File: config.mk
export PLATFORM = asap7
export DESIGN_NAME = spi_controller
export DESIGN_NICKNAME = d
export VERILOG_FILES = /design/src/rtl/spi_controller.sv
export SDC_FILE = /design/constraint.sdc
export NUM_CORES = 1
export LEC_CHECK = 0
export BUFFER_PORTS_ARGS = -buffer_cell BUFx2_ASAP7_75t_R
export CELL_PAD_IN_SITES_DETAIL_PLACEMENT = 0
export CELL_PAD_IN_SITES_GLOBAL_PLACEMENT = 1
export CORE_ASPECT_RATIO = 0.75
export CORE_MARGIN = 1
export CORE_UTILIZATION = 51
export CORNER = BC
export CTS_BUF_LIST = BUFx2_ASAP7_75t_R BUFx4_ASAP7_75t_R BUFx8_ASAP7_75t_R
export CTS_CLUSTER_DIAMETER = 8
export CTS_CLUSTER_SIZE = 10
export DETAILED_ROUTE_END_ITERATION = 16
export PLACE_DENSITY_LB_ADDON = 0.1
export SYNTH_ARGS = -nofsm -noshare
export SYNTH_HDL_FRONTEND = slang
export SYNTH_SLANG_ARGS = --single-unit
File: constraint.sdc
# times in ps, capacitances in fF
create_clock -name clk -period 250 [get_ports clk]
set_clock_uncertainty 15 [all_clocks]
set_input_delay 37.5 -clock clk [delete_from_list [all_inputs] [get_ports clk]]
set_output_delay 37.5 -clock clk [all_outputs]
set_load 1 [all_outputs]
File: src/rtl/spi_controller.sv
// SPI mode-0 initiator: queues 16-bit register-write frames in a small FIFO
// and serialises them MSB first on nCS/SCLK/COPI at a programmable SCLK rate.
module spi_controller #(
  parameter int CLK_DIV    = 4,
  parameter int FIFO_DEPTH = 4
) (
  input  logic                        clk,
  input  logic                        rst_n,
  input  logic                        req_valid,
  output logic                        req_ready,
  input  logic [6:0]                  req_addr,
  input  logic [7:0]                  req_data,
  output logic [$clog2(FIFO_DEPTH):0] fifo_count,
  output logic                        busy,
  output logic                        done,
  output logic                        nCS,
  output logic                        SCLK,
  output logic                        COPI
);

  localparam int PTR_W = $clog2(FIFO_DEPTH);
  localparam int CNT_W = PTR_W + 1;
  localparam int DIV_W = (CLK_DIV > 1) ? $clog2(CLK_DIV) : 1;
  localparam logic [DIV_W-1:0] DIV_LAST = DIV_W'(CLK_DIV - 1);
  localparam logic [CNT_W-1:0] FULL_CNT = CNT_W'(FIFO_DEPTH);

  typedef enum logic [1:0] {IDLE, SETUP, SHIFT, GAP} state_t;

  logic [14:0]      mem_q [FIFO_DEPTH];
  logic [PTR_W-1:0] wr_ptr_q, wr_ptr_d;
  logic [PTR_W-1:0] rd_ptr_q, rd_ptr_d;
  logic [CNT_W-1:0] count_q, count_d;
  state_t           state_q, state_d;
  logic [DIV_W-1:0] div_q, div_d;
  logic [3:0]       bit_q, bit_d;
  logic [14:0]      shreg_q, shreg_d;
  logic             ncs_q, ncs_d;
  logic             sclk_q, sclk_d;
  logic             copi_q, copi_d;
  logic             busy_q, busy_d;
  logic             done_q, done_d;
  logic             push, pop, div_wrap;
  logic [15:0]      head_frame;

  assign req_ready  = (count_q != FULL_CNT);
  assign push       = req_valid && req_ready;
  assign pop        = (state_q == IDLE) && (count_q != '0);
  assign div_wrap   = (div_q == DIV_LAST);
  assign head_frame = {1'b1, mem_q[rd_ptr_q]};

  assign fifo_count = count_q;
  assign busy       = busy_q;
  assign done       = done_q;
  assign nCS        = ncs_q;
  assign SCLK       = sclk_q;
  assign COPI       = copi_q;

  always_ff @(posedge clk) begin
    if (push) mem_q[wr_ptr_q] <= {req_addr, req_data};
  end

  always_comb begin
    wr_ptr_d = wr_ptr_q + PTR_W'(push);
    rd_ptr_d = rd_ptr_q + PTR_W'(pop);
    count_d  = count_q + CNT_W'(push) - CNT_W'(pop);
  end

  // COPI holds the bit on the wire; shreg holds the 15 bits still to send.
  always_comb begin
    state_d = state_q;
    div_d   = div_q;
    bit_d   = bit_q;
    shreg_d = shreg_q;
    ncs_d   = ncs_q;
    sclk_d  = sclk_q;
    copi_d  = copi_q;
    busy_d  = busy_q;
    done_d  = 1'b0;
    unique case (state_q)
      IDLE: begin
        if (pop) begin
          shreg_d = head_frame[14:0];
          copi_d  = head_frame[15];
          ncs_d   = 1'b0;
          busy_d  = 1'b1;
          div_d   = '0;
          bit_d   = '0;
          state_d = SETUP;
        end else begin
          busy_d  = 1'b0;
        end
      end
      SETUP: begin
        if (div_wrap) begin
          div_d   = '0;
          sclk_d  = 1'b1;
          state_d = SHIFT;
        end else begin
          div_d   = div_q + 1'b1;
        end
      end
      SHIFT: begin
        if (!div_wrap) begin
          div_d = div_q + 1'b1;
        end else begin
          div_d = '0;
          if (sclk_q) begin
            sclk_d  = 1'b0;
            copi_d  = shreg_q[14];
            shreg_d = {shreg_q[13:0], 1'b0};
          end else if (bit_q == 4'd15) begin
            bit_d   = '0;
            ncs_d   = 1'b1;
            copi_d  = 1'b0;
            done_d  = 1'b1;
            state_d = GAP;
          end else begin
            bit_d   = bit_q + 1'b1;
            sclk_d  = 1'b1;
          end
        end
      end
      GAP: begin
        // Two divider periods; bit counter bit 0 marks the second one.
        if (!div_wrap) begin
          div_d = div_q + 1'b1;
        end else begin
          div_d = '0;
          if (bit_q[0]) begin
            bit_d   = '0;
            busy_d  = (count_q != '0);
            state_d = IDLE;
          end else begin
            bit_d   = 4'd1;
          end
        end
      end
    endcase
  end

  always_ff @(posedge clk or negedge rst_n) begin
    if (!rst_n) begin
      wr_ptr_q <= '0;
      rd_ptr_q <= '0;
      count_q  <= '0;
      state_q  <= IDLE;
      div_q    <= '0;
      bit_q    <= '0;
      shreg_q  <= '0;
      ncs_q    <= 1'b1;
      sclk_q   <= 1'b0;
      copi_q   <= 1'b0;
      busy_q   <= 1'b0;
      done_q   <= 1'b0;
    end else begin
      wr_ptr_q <= wr_ptr_d;
      rd_ptr_q <= rd_ptr_d;
      count_q  <= count_d;
      state_q  <= state_d;
      div_q    <= div_d;
      bit_q    <= bit_d;
      shreg_q  <= shreg_d;
      ncs_q    <= ncs_d;
      sclk_q   <= sclk_d;
      copi_q   <= copi_d;
      busy_q   <= busy_d;
      done_q   <= done_d;
    end
  end

endmodule

Word level (Yosys, flattened, before mapping):

Memory sizes are Yosys's and may differ from the RTL's.
Cells that the tools add are included.

* reduce and logical (&&, ||, !) cells: 16
* equal/unequal tests: 15
* multiplexer cells: 47
* $add $sub $neg: 6

Operator list (count)
* two-way mux 15 bit: 3
* one-hot mux 15 bit (2 select lines): 1
* two-way mux 1 bit: 22
* two-way mux 4 bit: 5
* two-way mux 2 bit: 9
* inequality test 2 bit, second input constant: 8
* one-hot mux 4 bit (3 select lines): 1
* AND reduction 5 bit: 2
* one-hot mux 1 bit (2 select lines): 4
* one-hot mux 2 bit (4 select lines): 1
* AND reduction 4 bit: 2
* AND reduction 7 bit: 1
* equality test 2 bit, second input constant: 3
* inequality test 3 bit, second input constant: 2
* AND reduction 3 bit: 2
* nonzero test 2 bit: 3
* nonzero test 3 bit: 2
* adder 2 x 1 -> 2 bit: 2
* adder 4 x 1 -> 4 bit, second input constant: 1
* equality test 4 bit, second input constant: 1
* one-hot mux 2 bit (2 select lines): 1
* adder 3 x 1 -> 3 bit: 1
* OR reduction 3 bit: 1
* subtractor 3 x 1 -> 3 bit: 1
* 4 further kinds: 5

* bits in registers: 35
* input port bits: 18
* memories kept: 1
* output and inout bits: 9
* RAM bits: 60

Memory list
* mem_q: words 4, bits a word 15, rd ports 1, clocked after Yosys merged registers in 0, write ports 1, RTL line 29 `logic [14:0] mem_q [FIFO_DEPTH];`

Longest topological paths before layout:

Gate-level depths: netlist (run 1).

* depth after elaboration: 5
* mapped depth: 8
* gate-level depth less buffers: 7

Least setup slack after synthesis (run 1):

Ideal clock, no wire load.

* kind: reg2reg
* from: reg count_q[1] (netlist: fifo_count[1])
* to: reg count_q[2] (netlist: fifo_count[2])
* stages on the path, launching flop included: 8
* arrival time: 204.0 ps
* library setup time: 14.7 ps
* path slack: 16.3 ps
* cell sequence: DFFASRHQNx1 AND3x4 NOR2x2 XNOR2x2 NOR2x1 FAx1 XNOR2x2 XNOR2x2

* word-level cells in the longest chain between the ends: 4

Ends and longest elaborated chain
* start, declared: RTL line 32 `logic [CNT_W-1:0] count_q, count_d;`
* start signal, assigned: RTL line 158 `count_q <= count_d;`
* inequality test 3 bit: RTL line 45 `assign req_ready = (count_q != FULL_CNT);`
* logical AND 1 bit: RTL line 46 `assign push = req_valid && req_ready;`
* adder 3 x 1 -> 3 bit: RTL line 65 `count_d = count_q + CNT_W'(push) - CNT_W'(pop);`
* subtractor 3 x 1 -> 3 bit *: RTL line 65
* via count_d[2]: RTL line 32

The timed path passes the listed nets; every way through them passes the cells marked *.
A chain may end at the register's enable or synchronous reset.

Final worst setup path (run 1):

* from: reg count_q[0] (netlist: fifo_count[0])
* to: reg count_q[2] (netlist: fifo_count[2])

The elaborated chain is that of the path after synthesis.

==> results of run 1 <==
metal layers:
metal  share of wire (%)  vias up  track usage, %
M1                     -     1741               -
M2                    46     2300            19.5
M3                    45      182            14.2
M4                   7.6       25            2.30
M5                   1.7        0            1.51
M6                     0        0               0
M7                     0        -               0
synthesized netlist by cell type:
cell / n / area share [%]
INVx2: 2 / 0.18
NOR2x1: 61 / 8.0
AND3x4: 1 / 0.31
AND3x1: 6 / 0.79
INVx1: 50 / 3.3
AOI22x1: 1 / 0.22
XNOR2x1: 1 / 0.26
OR2x6: 1 / 0.26
FAx1: 1 / 0.31
BUFx12f: 1 / 0.40
AO221x1: 1 / 0.22
NOR2x2: 1 / 0.22
DFFASRHQNx1: 35 / 20
BUFx3: 11 / 1.5
BUFx6f: 4 / 0.88
XOR2x2: 1 / 0.24
AOI21x1: 18 / 3.2
XNOR2x2: 7 / 1.7
BUFx2: 9 / 0.99
OR3x1: 7 / 0.92
OR2x4: 1 / 0.18
AND2x2: 5 / 0.66
OR5x1: 1 / 0.18
AO21x1: 72 / 9.5
OA211x2: 46 / 8.1
BUFx4f: 4 / 0.70
NAND2x1: 37 / 4.9
NAND2x2: 1 / 0.22
AND4x1: 4 / 0.62
TIEHIx1: 1 / 0.066
OAI21x1: 15 / 2.6
OR2x2: 4 / 0.53
OA21x2: 9 / 1.4
AND3x2: 1 / 0.15
DFFHQNx1: 60 / 26
kinds of logic after synthesis:
| family | count (synthesis) |
|---|---|
| compound gates | 162 |
| xor+xnor | 9 |
| fa+ha+maj | 1 |
| buf+inv | 81 |
| flops | 95 |
| other cells | 1 |
| simple gates | 131 |
final timing paths:
kind	startpoint	to	slack [ps]	cells past startpoint
worst max-delay path	fifo_count[0]	fifo_count[2]	14	7
worst min-delay path	req_data[4]	mem_q[3][4]	1	3
worst max register to register	fifo_count[0]	fifo_count[2]	14	7
worst min register to register	shreg_q[1]	shreg_q[1]	24	1
max in group asynchronous	rst_n	nCS	157	3
min in group asynchronous	rst_n	wr_ptr_q[0]	11	3
metrics by stage:
stage               setup slack [ps]  std cells  area [um2]  power [W]  util [%]
floorplan                       16.3        514        67.8    0.00175         -
global placement                19.6        600        70.6    0.00183      55.4
detailed placement              15.9        600        70.6    0.00184      55.4
CTS                             14.3        639        73.9    0.00216      57.9
global route                    8.23        648        74.5    0.00223      58.4
finish                          14.2        648        74.5    0.00215      58.4
what timing repair did:
| item | 4_1_cts | 5_1_grt |
|---|---|---|
| hold buffers | 23 | 9 |
| resized for setup | 0 | 0 |
| hold endpoints to repair | 94 | 26 |
| endpoints found under the setup margin | 0 | 0 |
| setup buffers | 0 | 0 |
power breakdown:
group | leakage (nW) | internal (W) | switching (W)
Clock | 1.21 | 0.000126 | 0.000198
Sequential | 13.4 | 0.000892 | 0.000161
Combinational | 29.0 | 0.000443 | 0.000333
sequential cells by signal, indices dropped and copies added (netlist names), 2 cells and up:
register / cells
bit_q: 4
div_q: 2
fifo_count: 3
mem_q: 60
rd_ptr_q: 2
shreg_q: 15
state_q: 2
wr_ptr_q: 2
area by class of cell:
| cell class | count | area (um2) |
|---|---|---|
| fill | 712 | 53.0 |
| tie | 35 | 1.53 |
| inverter | 52 | 2.30 |
| sequential | 95 | 30.8 |
| clock inverter | 5 | 0.408 |
| timing repair buffer | 75 | 5.95 |
| tap | 72 | 2.10 |
| multi-input combinational | 303 | 30.3 |
| clock buffer | 11 | 1.20 |
critical path, stage by stage, from the launching register on:
cell and delay, ps:
DFFASRHQNx1 56, AND3x4 31, NOR2x2 15, XNOR2x2 26
NOR2x1 10, FAx1 20, XNOR2x2 29, XNOR2x2 20
==> impl_metrics.xml, run 1 <==
<?xml version="1.0" encoding="UTF-8"?>
<metrics>
  <group name="sta">
    <metric name="slew-limit-headroom" unit="%">63.6</metric>
    <metric name="worst_hold_slack" unit="ps">1.33</metric>
    <metric name="min_clock_period_post_route" unit="ps">236</metric>
    <metric name="finalMaxSlewViolations" unit="">0</metric>
    <metric name="setup_viol" unit="">0</metric>
    <metric name="tightest_slew" unit="ps">116</metric>
    <metric name="timing.fmax" unit="GHz">4.24</metric>
    <metric name="fin_crit_sh" unit="%">94.3</metric>
    <metric name="final-hold-violation-count" unit="">0</metric>
    <metric name="finalSetupTns" unit="ps">0</metric>
    <metric name="rsz_0062_raised_after_global_routing" unit="">false</metric>
  </group>
  <group name="layout">
    <metric name="area_growth_syn_to_layout" unit="%">12.4</metric>
    <metric name="nNetsFinal" unit="">590</metric>
    <metric name="drive_above_1_share" unit="%">29.7</metric>
    <metric name="final_cell_mix" unit="">72 x AO21x1, 61 x NOR2x1, 60 x DFFHQNx1</metric>
    <metric name="most_common_library_cell_in_the_layout_ignoring_fill_and_taps" unit="">AO21x1</metric>
    <metric name="antennaDiodeCount" unit="">0</metric>
  </group>
  <group name="drt">
    <metric name="wl_m2" unit="um">496</metric>
    <metric name="ant_nets" unit="">0</metric>
    <metric name="drt_first_pass_iters" unit="">3</metric>
    <metric name="vias" unit="">4248</metric>
    <metric name="post_dr_wirelength_cell" unit="um">1.67</metric>
    <metric name="drt_iter0_markers" unit="">132</metric>
    <metric name="drc" unit="">0</metric>
    <metric name="m3_wirelength" unit="um">483</metric>
    <metric name="vias_per_cell" unit="">6.56</metric>
    <metric name="routed_wirelength" unit="mm">1.08</metric>
    <metric name="routed-wl-m4" unit="um">82</metric>
  </group>
  <group name="synth">
    <metric name="synth_seq_area_share" unit="%">46.4</metric>
    <metric name="synthesized_area_fraction_occupied_by_ao_oa_aoi_and_oai_cells" unit="%">25.2</metric>
    <metric name="synth_comb_area_leader" unit="">compound AO/OA/AOI/OAI gates</metric>
    <metric name="netlist-cell-type-count" unit="">35</metric>
    <metric name="synth_adder_area_share" unit="%">0.308</metric>
    <metric name="synth_xor_area_share" unit="%">2.20</metric>
    <metric name="synth_warnings" unit="">1</metric>
    <metric name="ys_ff_latch" unit="">95</metric>
    <metric name="netlist_area" unit="um2">66.3</metric>
    <metric name="postSynthAreaPerCell" unit="um2">0.138</metric>
    <metric name="post_synth_inst_count" unit="">480</metric>
    <metric name="post_synth_and_or_nand_nor_area_fraction" unit="%">18.0</metric>
  </group>
  <group name="clocking">
    <metric name="tritoncts" unit="">done</metric>
    <metric name="root_buffer" unit="">BUFx4</metric>
    <metric name="cts_htree_levels" unit="">3</metric>
    <metric name="cts-buffers-inserted" unit="">9</metric>
    <metric name="number_of_buffers_between_clock_root_and_the_deepest_sink" unit="">2</metric>
    <metric name="number_of_clock_sinks" unit="">95</metric>
    <metric name="clkLatencyLatePin" unit="ps">49</metric>
    <metric name="worst_setup_hold_path_clk_slew" unit="ps">22</metric>
  </group>
  <group name="global_route">
    <metric name="grt_pass1_vias" unit="">3879</metric>
    <metric name="grtUsageTotal" unit="%">7.64</metric>
    <metric name="first_pass_grt_wire_length" unit="mm">1.79</metric>
    <metric name="grt_start_max_net_pins" unit="">37</metric>
    <metric name="grt-ovfl-total" unit="">0</metric>
  </group>
  <group name="critical_path">
    <metric name="worst-path-max-fanout" unit="">6</metric>
    <metric name="worstPathArrival" unit="ps">259</metric>
    <metric name="critical_path_class" unit="">reg2reg</metric>
    <metric name="endpoint_class_of_the_critical_path" unit="">flop</metric>
    <metric name="setup.worst_path.start_class" unit="">flop</metric>
    <metric name="worstPathRequired" unit="ps">273</metric>
  </group>
  <group name="power_and_ir_drop">
    <metric name="power-per-cell-area" unit="nW/um2">28900</metric>
    <metric name="static-leakage-power" unit="nW">43.6</metric>
    <metric name="peakVddDrop" unit="mV">6.51</metric>
  </group>
  <group name="placed_design">
    <metric name="port-buffer-count" unit="">26</metric>
    <metric name="gp_routability_congestion" unit="">0.547</metric>
    <metric name="hpwl" unit="um">726</metric>
  </group>
  <group name="die">
    <metric name="num_io_pins" unit="">27</metric>
    <metric name="floorplan.die_area" unit="um2">180</metric>
    <metric name="rows" unit="">36</metric>
    <metric name="initial_core_util" unit="%">52.0</metric>
    <metric name="die_h" unit="um">11.9</metric>
    <metric name="die_width" unit="um">15.2</metric>
    <metric name="fp.coreArea" unit="um2">128</metric>
  </group>
  <group name="run">
    <metric name="cap_viol_max_count" unit="">0</metric>
  </group>
  <group name="outcome">
    <metric name="outcome" unit="">finished, final reports clean</metric>
  </group>
  <group name="min_path">
    <metric name="hold_class" unit="">in2reg</metric>
  </group>
</metrics>
No activity file was read; power rests on OpenSTA's default activity.
==> run 2: changes to the inputs <==
==> config.mk (replaced) <==
export PLATFORM = asap7
export DESIGN_NAME = spi_controller
export DESIGN_NICKNAME = d
export VERILOG_FILES = /design/src/rtl/spi_controller.sv
export SDC_FILE = /design/constraint.sdc
export NUM_CORES = 1
export LEC_CHECK = 0
export ABC_AREA = 1
export CELL_PAD_IN_SITES_DETAIL_PLACEMENT = 1
export CELL_PAD_IN_SITES_GLOBAL_PLACEMENT = 1
export CORE_ASPECT_RATIO = 0.75
export CORE_MARGIN = 1
export CORE_UTILIZATION = 53
export CORNER = BC
export CTS_BUF_LIST = BUFx2_ASAP7_75t_R BUFx4_ASAP7_75t_R BUFx8_ASAP7_75t_R
export CTS_CLUSTER_DIAMETER = 8
export CTS_CLUSTER_SIZE = 10
export DETAILED_ROUTE_END_ITERATION = 16
export DONT_BUFFER_PORTS = 1
export PLACE_DENSITY_LB_ADDON = 0.1
export SYNTH_ARGS = -nofsm -noshare
export SYNTH_HDL_FRONTEND = slang
export SYNTH_SLANG_ARGS = --single-unit
==> run 2 against run 1 <==
Net effect: via count up 7.3%; critical path depth unchanged; total power is 6.3% lower; highest routed layer unchanged; utilization rose by 2.2 points; hold slack better by 1.8 ps; non-clock buffer count fell by 6.
==> impl_metrics.xml, run 2 <==
<?xml version="1.0" encoding="UTF-8"?>
<metrics>
  <group name="die">
    <metric name="num_io_pins" unit="">27</metric>
    <metric name="die_width" unit="um">15.6</metric>
    <metric name="fp.coreArea" unit="um2">136</metric>
    <metric name="initial_core_util" unit="%">54.4</metric>
    <metric name="floorplan.die_area" unit="um2">191</metric>
    <metric name="rows" unit="">37</metric>
    <metric name="die_h" unit="um">12.2</metric>
  </group>
  <group name="clocking">
    <metric name="number_of_clock_sinks" unit="">95</metric>
    <metric name="number_of_buffers_between_clock_root_and_the_deepest_sink" unit="">2</metric>
    <metric name="clkLatencyLatePin" unit="ps">50</metric>
    <metric name="worst_setup_hold_path_clk_slew" unit="ps">23</metric>
    <metric name="post-cts-setup-buffers" unit="">0</metric>
    <metric name="tritoncts" unit="">done</metric>
    <metric name="cts-buffers-inserted" unit="">9</metric>
    <metric name="root_buffer" unit="">BUFx4</metric>
    <metric name="cts_htree_levels" unit="">3</metric>
  </group>
  <group name="run">
    <metric name="cap_viol_max_count" unit="">0</metric>
  </group>
  <group name="power_and_ir_drop">
    <metric name="peakVddDrop" unit="mV">6.70</metric>
    <metric name="static-leakage-power" unit="nW">49.5</metric>
    <metric name="power-per-cell-area" unit="nW/um2">24400</metric>
  </group>
  <group name="min_path">
    <metric name="hold_class" unit="">in2reg</metric>
    <metric name="hold_path.startpoint" unit="">req_addr[0]</metric>
    <metric name="whs_endpoint" unit="">mem_q[3][8]</metric>
    <metric name="min_delay_path_depth" unit="">4</metric>
  </group>
  <group name="critical_path">
    <metric name="rr_endpoint" unit="">busy</metric>
    <metric name="critical_path_class" unit="">reg2reg</metric>
    <metric name="worstPathRequired" unit="ps">270</metric>
    <metric name="crit-reg2reg-launch" unit="">state_q[0]</metric>
    <metric name="setup.worst_path.start_class" unit="">flop</metric>
    <metric name="rrSetupSlack" unit="ps">12</metric>
    <metric name="worstPathArrival" unit="ps">258</metric>
    <metric name="worst-path-max-fanout" unit="">28</metric>
    <metric name="worst_r2r_path_depth" unit="">7</metric>
    <metric name="endpoint_class_of_the_critical_path" unit="">flop</metric>
  </group>
  <group name="global_route">
    <metric name="grt_pass1_vias" unit="">4505</metric>
    <metric name="first_pass_grt_wire_length" unit="mm">2.18</metric>
    <metric name="grtUsageTotal" unit="%">8.89</metric>
    <metric name="grt-ovfl-total" unit="">0</metric>
    <metric name="grt_start_max_net_pins" unit="">36</metric>
  </group>
  <group name="outcome">
    <metric name="outcome" unit="">finished, final reports clean</metric>
  </group>
  <group name="synth">
    <metric name="synth_area_leader_cell" unit="">DFFHQNx1</metric>
    <metric name="synth_seq_area_share" unit="%">41.6</metric>
    <metric name="netlist_area" unit="um2">74.0</metric>
    <metric name="post_synth_main_area_contributors" unit="">DFFHQNx1 24%, OAI21x1 19%, DFFASRHQNx1 18%</metric>
    <metric name="most_frequent_cells_after_synthesis" unit="">119 x OAI21x1, 93 x NAND2x1, 60 x DFFHQNx1</metric>
    <metric name="netlist-cell-type-count" unit="">28</metric>
    <metric name="ys_ff_latch" unit="">95</metric>
    <metric name="synth_warnings" unit="">1</metric>
    <metric name="most_repeated_cell_in_the_gate_level_netlist_after_synthesis" unit="">OAI21x1</metric>
    <metric name="post_synth_inst_count" unit="">521</metric>
    <metric name="ys_async_sr_fraction" unit="%">36.8</metric>
    <metric name="postSynthAreaPerCell" unit="um2">0.142</metric>
    <metric name="synth_ff_type" unit="">DFFHQNx1</metric>
    <metric name="synth_top_area_share" unit="%">23.7</metric>
  </group>
  <group name="placed_design">
    <metric name="post-place-cells" unit="">620</metric>
    <metric name="port-buffer-count" unit="">0</metric>
    <metric name="gp_routability_congestion" unit="">0.533</metric>
    <metric name="hpwl" unit="um">918</metric>
    <metric name="place_area" unit="um2">77.2</metric>
  </group>
  <group name="drt">
    <metric name="drt_first_pass_iters" unit="">3</metric>
    <metric name="vias" unit="">4558</metric>
    <metric name="drt_iter0_markers" unit="">48</metric>
    <metric name="wl_m2" unit="um">535</metric>
    <metric name="m3_wirelength" unit="um">636</metric>
    <metric name="routed-wl-m4" unit="um">71</metric>
    <metric name="post_dr_wirelength_cell" unit="um">1.86</metric>
    <metric name="routed_wirelength" unit="mm">1.27</metric>
    <metric name="ant_nets" unit="">0</metric>
    <metric name="vias_per_cell" unit="">6.65</metric>
    <metric name="drc" unit="">0</metric>
  </group>
  <group name="layout">
    <metric name="post_layout_nonfiller_instances" unit="">685</metric>
    <metric name="top_regs" unit="">mem_q (60), shreg_q (15), bit_q (4)</metric>
    <metric name="largest_reg_flops" unit="">60</metric>
    <metric name="antennaDiodeCount" unit="">0</metric>
    <metric name="nNetsFinal" unit="">625</metric>
    <metric name="fillers" unit="">957</metric>
    <metric name="registers.top_by_ff_count" unit="">mem_q</metric>
    <metric name="area_growth_syn_to_layout" unit="%">11.5</metric>
    <metric name="most_common_library_cell_in_the_layout_ignoring_fill_and_taps" unit="">OAI21x1</metric>
    <metric name="final_cell_mix" unit="">119 x OAI21x1, 93 x NAND2x1, 60 x DFFHQNx1</metric>
    <metric name="design_area" unit="um2">82.5</metric>
    <metric name="layout.core_utilization" unit="%">60.7</metric>
    <metric name="drive_above_1_share" unit="%">21.3</metric>
  </group>
  <group name="sta">
    <metric name="tightest_slew" unit="ps">122</metric>
    <metric name="worst_hold_slack" unit="ps">3.09</metric>
    <metric name="final-hold-violation-count" unit="">0</metric>
    <metric name="setup_viol" unit="">0</metric>
    <metric name="finalSetupTns" unit="ps">0</metric>
    <metric name="min_clock_period_post_route" unit="ps">238</metric>
    <metric name="slew-limit-headroom" unit="%">61.8</metric>
    <metric name="rsz_0062_raised_after_global_routing" unit="">false</metric>
    <metric name="finalMaxSlewViolations" unit="">0</metric>
    <metric name="fin_crit_sh" unit="%">95.3</metric>
    <metric name="timing.fmax" unit="GHz">4.20</metric>
  </group>
</metrics>
-- run 2: cell types whose count changed in the layout (fill, tap and decap cells not counted), sizes merged, moves of 5 or more --
cell,before,now
OA21,9,4
AO21,72,4
XOR2,1,9
OAI21,15,119
BUF,86,80
NAND2,38,112
AND3,8,2
OAI22,0,14
OA211,46,0
OR3,7,0
INV,57,44
XNOR2,8,0
-- run 2: per-stage QoR --
step                total power [W]  worst slack [ps]
CTS                         0.00203              13.3
global route                0.00209              2.45
global placement            0.00165              21.5
floorplan                   0.00159              23.9
detailed placement          0.00167              18.1
finish                      0.00202              11.7
-- run 2: final cells by class --
class                           instances  area (um2)  share of cell area (%)
Tap cell                               74        2.16                    2.62
Timing Repair Buffer                   69        5.73                    6.95
Multi-Input combinational cell        357        38.7                    47.0
Tie cell                               35        1.53                    1.86
Clock inverter                          5       0.408                   0.495
Clock buffer                           11        1.27                    1.54
Sequential cell                        95        30.8                    37.3
Inverter                               39        1.88                    2.28
-- run 2: routing by layer --
| metal | GRT usage (%) | up-vias | part of all wire [%] |
|---|---|---|---|
| M3 | 18.0 | 132 | 50 |
| M1 | - | 1814 | - |
| M5 | 2.15 | 0 | 2.3 |
| M4 | 2.57 | 23 | 5.6 |
| M6 | 0 | 0 | 0 |
| M2 | 20.6 | 2589 | 42 |
| M7 | 0 | - | 0 |
-- run 2: cells by family after synthesis --
family | share of synthesized area (%)
other | 0.0591
adders and majority gates | 0.276
DFF | 41.6
buffers and inverters | 5.97
and+or+nand+nor | 24.7
AOI/OAI and AO/OA | 25.5
xor gates and xnor gates | 1.95
-- run 2: power breakdown --
part	internal [W]	switching, W	total, W
logic	0.000270	0.000327	0.000597
clock network	0.000134	0.000204	0.000338
registers	0.000892	0.000190	0.00108
total	0.00130	0.000720	0.00202
-- run 2: how the worst max path moves through the flow --
stage                     depth (start not counted)     startpoint            end  slack (ps)
final                                             7     state_q[0]           busy          12
after global routing                              9     state_q[0]     shreg_q[2]           2
after CTS                                         9     state_q[0]     shreg_q[2]          13
after detailed placement                          7     state_q[0]           busy          18
after global placement                            7     state_q[0]           busy          21
after floorplan                                   7  fifo_count[1]  fifo_count[2]          24
-- run 2: repair_timing --
action | in CTS | in global routing
hold buffers | 48 | 1
hold endpoints to repair | 97 | 3
gates resized for setup | 0 | 0
-- run 2: worst max-delay path, stage by stage, from the launching register on --
cell	delay, ps
DFFASRHQNx1	56
BUFx3	28
NAND2x1	27
BUFx6f	31
NAND2x1	18
AOI211x1	21
NOR2x1	12
AOI21x1	10
==> run 3: changes to the inputs <==
--- a/config.mk
+++ b/config.mk
@@ -12,11 +12,12 @@
 export CORE_MARGIN = 1
 export CORE_UTILIZATION = 53
 export CORNER = BC
-export CTS_BUF_LIST = BUFx2_ASAP7_75t_R BUFx4_ASAP7_75t_R BUFx8_ASAP7_75t_R
+export CTS_BUF_LIST = BUFx8_ASAP7_75t_R
 export CTS_CLUSTER_DIAMETER = 8
 export CTS_CLUSTER_SIZE = 10
 export DETAILED_ROUTE_END_ITERATION = 16
 export DONT_BUFFER_PORTS = 1
+export HOLD_SLACK_MARGIN = 10.0
 export PLACE_DENSITY_LB_ADDON = 0.1
 export SYNTH_ARGS = -nofsm -noshare
 export SYNTH_HDL_FRONTEND = slang
==> run 3 against run 2 <==
Net effect: final cell count down 0.15%; sequential share of layout area down 0.26 points; setup slack worse by 0.89 ps; register-to-register slack about the same; utilization up 0.43 points; critical path type unchanged.
==> impl_metrics.xml, run 3 (same netlist as run 2, synthesis figures left out) <==
<?xml version="1.0" encoding="UTF-8"?>
<metrics>
  <group name="critical_path">
    <metric name="worst-path-buf-inv" unit="">2</metric>
    <metric name="worstPathCellList" unit="">BUFx3 -&gt; NAND2x1 -&gt; BUFx6f -&gt; NAND2x1 -&gt; AOI211x1 -&gt; NOR2x1 -&gt; AOI21x1</metric>
    <metric name="crit_path_max_incr_delay" unit="ps">54</metric>
    <metric name="worst_r2r_path_depth" unit="">7</metric>
    <metric name="worstPathRequired" unit="ps">262</metric>
    <metric name="rrSetupSlack" unit="ps">11</metric>
    <metric name="crit-reg2reg-launch" unit="">state_q[0]</metric>
    <metric name="critical_path_class" unit="">reg2reg</metric>
    <metric name="cp_top_family" unit="">buffers and inverters</metric>
    <metric name="slowest_stage" unit="">DFFASRHQNx1</metric>
    <metric name="critical_path.most_common_cell" unit="">NAND2x1</metric>
    <metric name="rr_endpoint" unit="">busy</metric>
    <metric name="endpoint_class_of_the_critical_path" unit="">flop</metric>
    <metric name="worst-path-max-fanout" unit="">28</metric>
    <metric name="worstPathArrival" unit="ps">251</metric>
    <metric name="setup.worst_path.start_class" unit="">flop</metric>
  </group>
  <group name="placed_design">
    <metric name="port-buffer-count" unit="">0</metric>
    <metric name="gp_routability_congestion" unit="">0.533</metric>
    <metric name="hpwl" unit="um">918</metric>
    <metric name="post-place-cells" unit="">620</metric>
  </group>
  <group name="sta">
    <metric name="rsz_0062_raised_after_global_routing" unit="">false</metric>
    <metric name="worst_hold_slack" unit="ps">6.58</metric>
    <metric name="setup_viol" unit="">0</metric>
    <metric name="final-hold-violation-count" unit="">0</metric>
    <metric name="finalSetupTns" unit="ps">0</metric>
    <metric name="fin_crit_sh" unit="%">95.7</metric>
    <metric name="slew-limit-headroom" unit="%">62.0</metric>
    <metric name="min_clock_period_post_route" unit="ps">239</metric>
    <metric name="finalMaxSlewViolations" unit="">0</metric>
    <metric name="timing.fmax" unit="GHz">4.18</metric>
    <metric name="tightest_slew" unit="ps">121</metric>
  </group>
  <group name="min_path">
    <metric name="hold_class" unit="">in2async</metric>
  </group>
  <group name="global_route">
    <metric name="grt_start_max_net_pins" unit="">36</metric>
    <metric name="grt-ovfl-total" unit="">0</metric>
    <metric name="grtUsageTotal" unit="%">8.93</metric>
    <metric name="grt_pass1_vias" unit="">4567</metric>
    <metric name="first_pass_grt_wire_length" unit="mm">2.20</metric>
  </group>
  <group name="drt">
    <metric name="drc" unit="">0</metric>
    <metric name="ant_nets" unit="">0</metric>
    <metric name="drt_first_pass_iters" unit="">3</metric>
    <metric name="vias_per_cell" unit="">6.70</metric>
    <metric name="routed_wirelength" unit="mm">1.27</metric>
    <metric name="drt_iter0_markers" unit="">39</metric>
    <metric name="post_dr_wirelength_cell" unit="um">1.86</metric>
    <metric name="vias" unit="">4580</metric>
  </group>
  <group name="layout">
    <metric name="top_regs" unit="">mem_q (60), shreg_q (15), bit_q (4)</metric>
    <metric name="largest_reg_flops" unit="">60</metric>
    <metric name="most_common_library_cell_in_the_layout_ignoring_fill_and_taps" unit="">OAI21x1</metric>
    <metric name="area_growth_syn_to_layout" unit="%">12.3</metric>
    <metric name="registers.top_by_ff_count" unit="">mem_q</metric>
    <metric name="nNetsFinal" unit="">624</metric>
    <metric name="final_cell_mix" unit="">119 x OAI21x1, 93 x NAND2x1, 60 x DFFHQNx1</metric>
    <metric name="fillers" unit="">953</metric>
    <metric name="antennaDiodeCount" unit="">0</metric>
    <metric name="drive_above_1_share" unit="%">21.1</metric>
    <metric name="post_layout_nonfiller_instances" unit="">684</metric>
  </group>
  <group name="die">
    <metric name="num_io_pins" unit="">27</metric>
    <metric name="die_width" unit="um">15.6</metric>
    <metric name="die_h" unit="um">12.2</metric>
    <metric name="rows" unit="">37</metric>
    <metric name="floorplan.die_area" unit="um2">191</metric>
    <metric name="fp.coreArea" unit="um2">136</metric>
    <metric name="initial_core_util" unit="%">54.4</metric>
  </group>
  <group name="power_and_ir_drop">
    <metric name="static-leakage-power" unit="nW">50.1</metric>
    <metric name="peakVddDrop" unit="mV">7.17</metric>
    <metric name="power-per-cell-area" unit="nW/um2">25300</metric>
  </group>
  <group name="clocking">
    <metric name="tritoncts" unit="">done</metric>
    <metric name="cts-hold-fix-buffers" unit="">48</metric>
    <metric name="clkLatencyLatePin" unit="ps">43</metric>
    <metric name="cts_htree_levels" unit="">3</metric>
    <metric name="post-cts-setup-buffers" unit="">0</metric>
    <metric name="root_buffer" unit="">BUFx8</metric>
    <metric name="worst_setup_hold_path_clk_slew" unit="ps">15</metric>
    <metric name="number_of_gates_resized_after_cts" unit="">0</metric>
    <metric name="number_of_buffers_between_clock_root_and_the_deepest_sink" unit="">2</metric>
    <metric name="number_of_clock_sinks" unit="">95</metric>
    <metric name="cts-buffers-inserted" unit="">9</metric>
  </group>
  <group name="run">
    <metric name="cap_viol_max_count" unit="">0</metric>
  </group>
  <group name="outcome">
    <metric name="outcome" unit="">finished, final reports clean</metric>
  </group>
</metrics>
run 3: cell count changes in the layout (fill, tap and decap cells not counted):
cell	delta
BUFx2	-1
BUFx4	-9
BUFx8	+9
run 3: through the flow:
step                      power [W]  setup slack (ps)  utilization, %  instance area (um2)
after global routing        0.00217              4.02            61.1                 83.1
final                       0.00210              10.9            61.1                 83.1
after detailed placement    0.00167              18.1            56.8                 77.2
after global placement      0.00165              21.5            56.8                 77.2
after floorplan             0.00159              23.9               -                 75.5
after CTS                   0.00212              13.8            61.1                 83.1
run 3: final cells by class:
type / instances / area (um2) / area share [%]
Clock buffer: 11 / 1.92 / 2.32
Clock inverter: 5 / 0.408 / 0.491
Inverter: 39 / 1.88 / 2.26
Multi-Input combinational cell: 357 / 38.7 / 46.6
Sequential cell: 95 / 30.8 / 37.0
Tap cell: 74 / 2.16 / 2.60
Tie cell: 35 / 1.53 / 1.84
Timing Repair Buffer: 68 / 5.66 / 6.81
run 3: metal layers:
| metal | track usage [%] | vias up | routed length [um] |
|---|---|---|---|
| M7 | 0 | - | 0 |
| M6 | 0 | 0 | 0 |
| M5 | 2.28 | 0 | 30 |
| M4 | 2.31 | 28 | 59 |
| M3 | 18.1 | 128 | 638 |
| M2 | 20.8 | 2612 | 546 |
| M1 | - | 1812 | - |
run 3: report_power, final:
| group | internal (W) | leakage [nW] | switching [W] |
|---|---|---|---|
| registers | 0.000897 | 13.4 | 0.000190 |
| logic | 0.000270 | 34.8 | 0.000328 |
| clock network | 0.000210 | 1.97 | 0.000210 |
run 3: worst max-delay path by stage:
stage / start / end / slack, ps / cells past startpoint
detailed placement: state_q[0] / busy / 18 / 7
finish: state_q[0] / busy / 11 / 7
floorplan: fifo_count[1] / fifo_count[2] / 24 / 7
global route: state_q[0] / shreg_q[2] / 4 / 9
global placement: state_q[0] / busy / 21 / 7
CTS: state_q[0] / shreg_q[11] / 14 / 9
run 3: worst register-to-register path, delay by kind of cell, from the launching register on:
| family | cells | stage delay, ps |
|---|---|---|
| AO/OA/AOI/OAI | 2 | 31 |
| buffers and inverters | 2 | 59 |
| flip-flops | 1 | 54 |
| AND/OR/NAND/NOR | 3 | 66 |
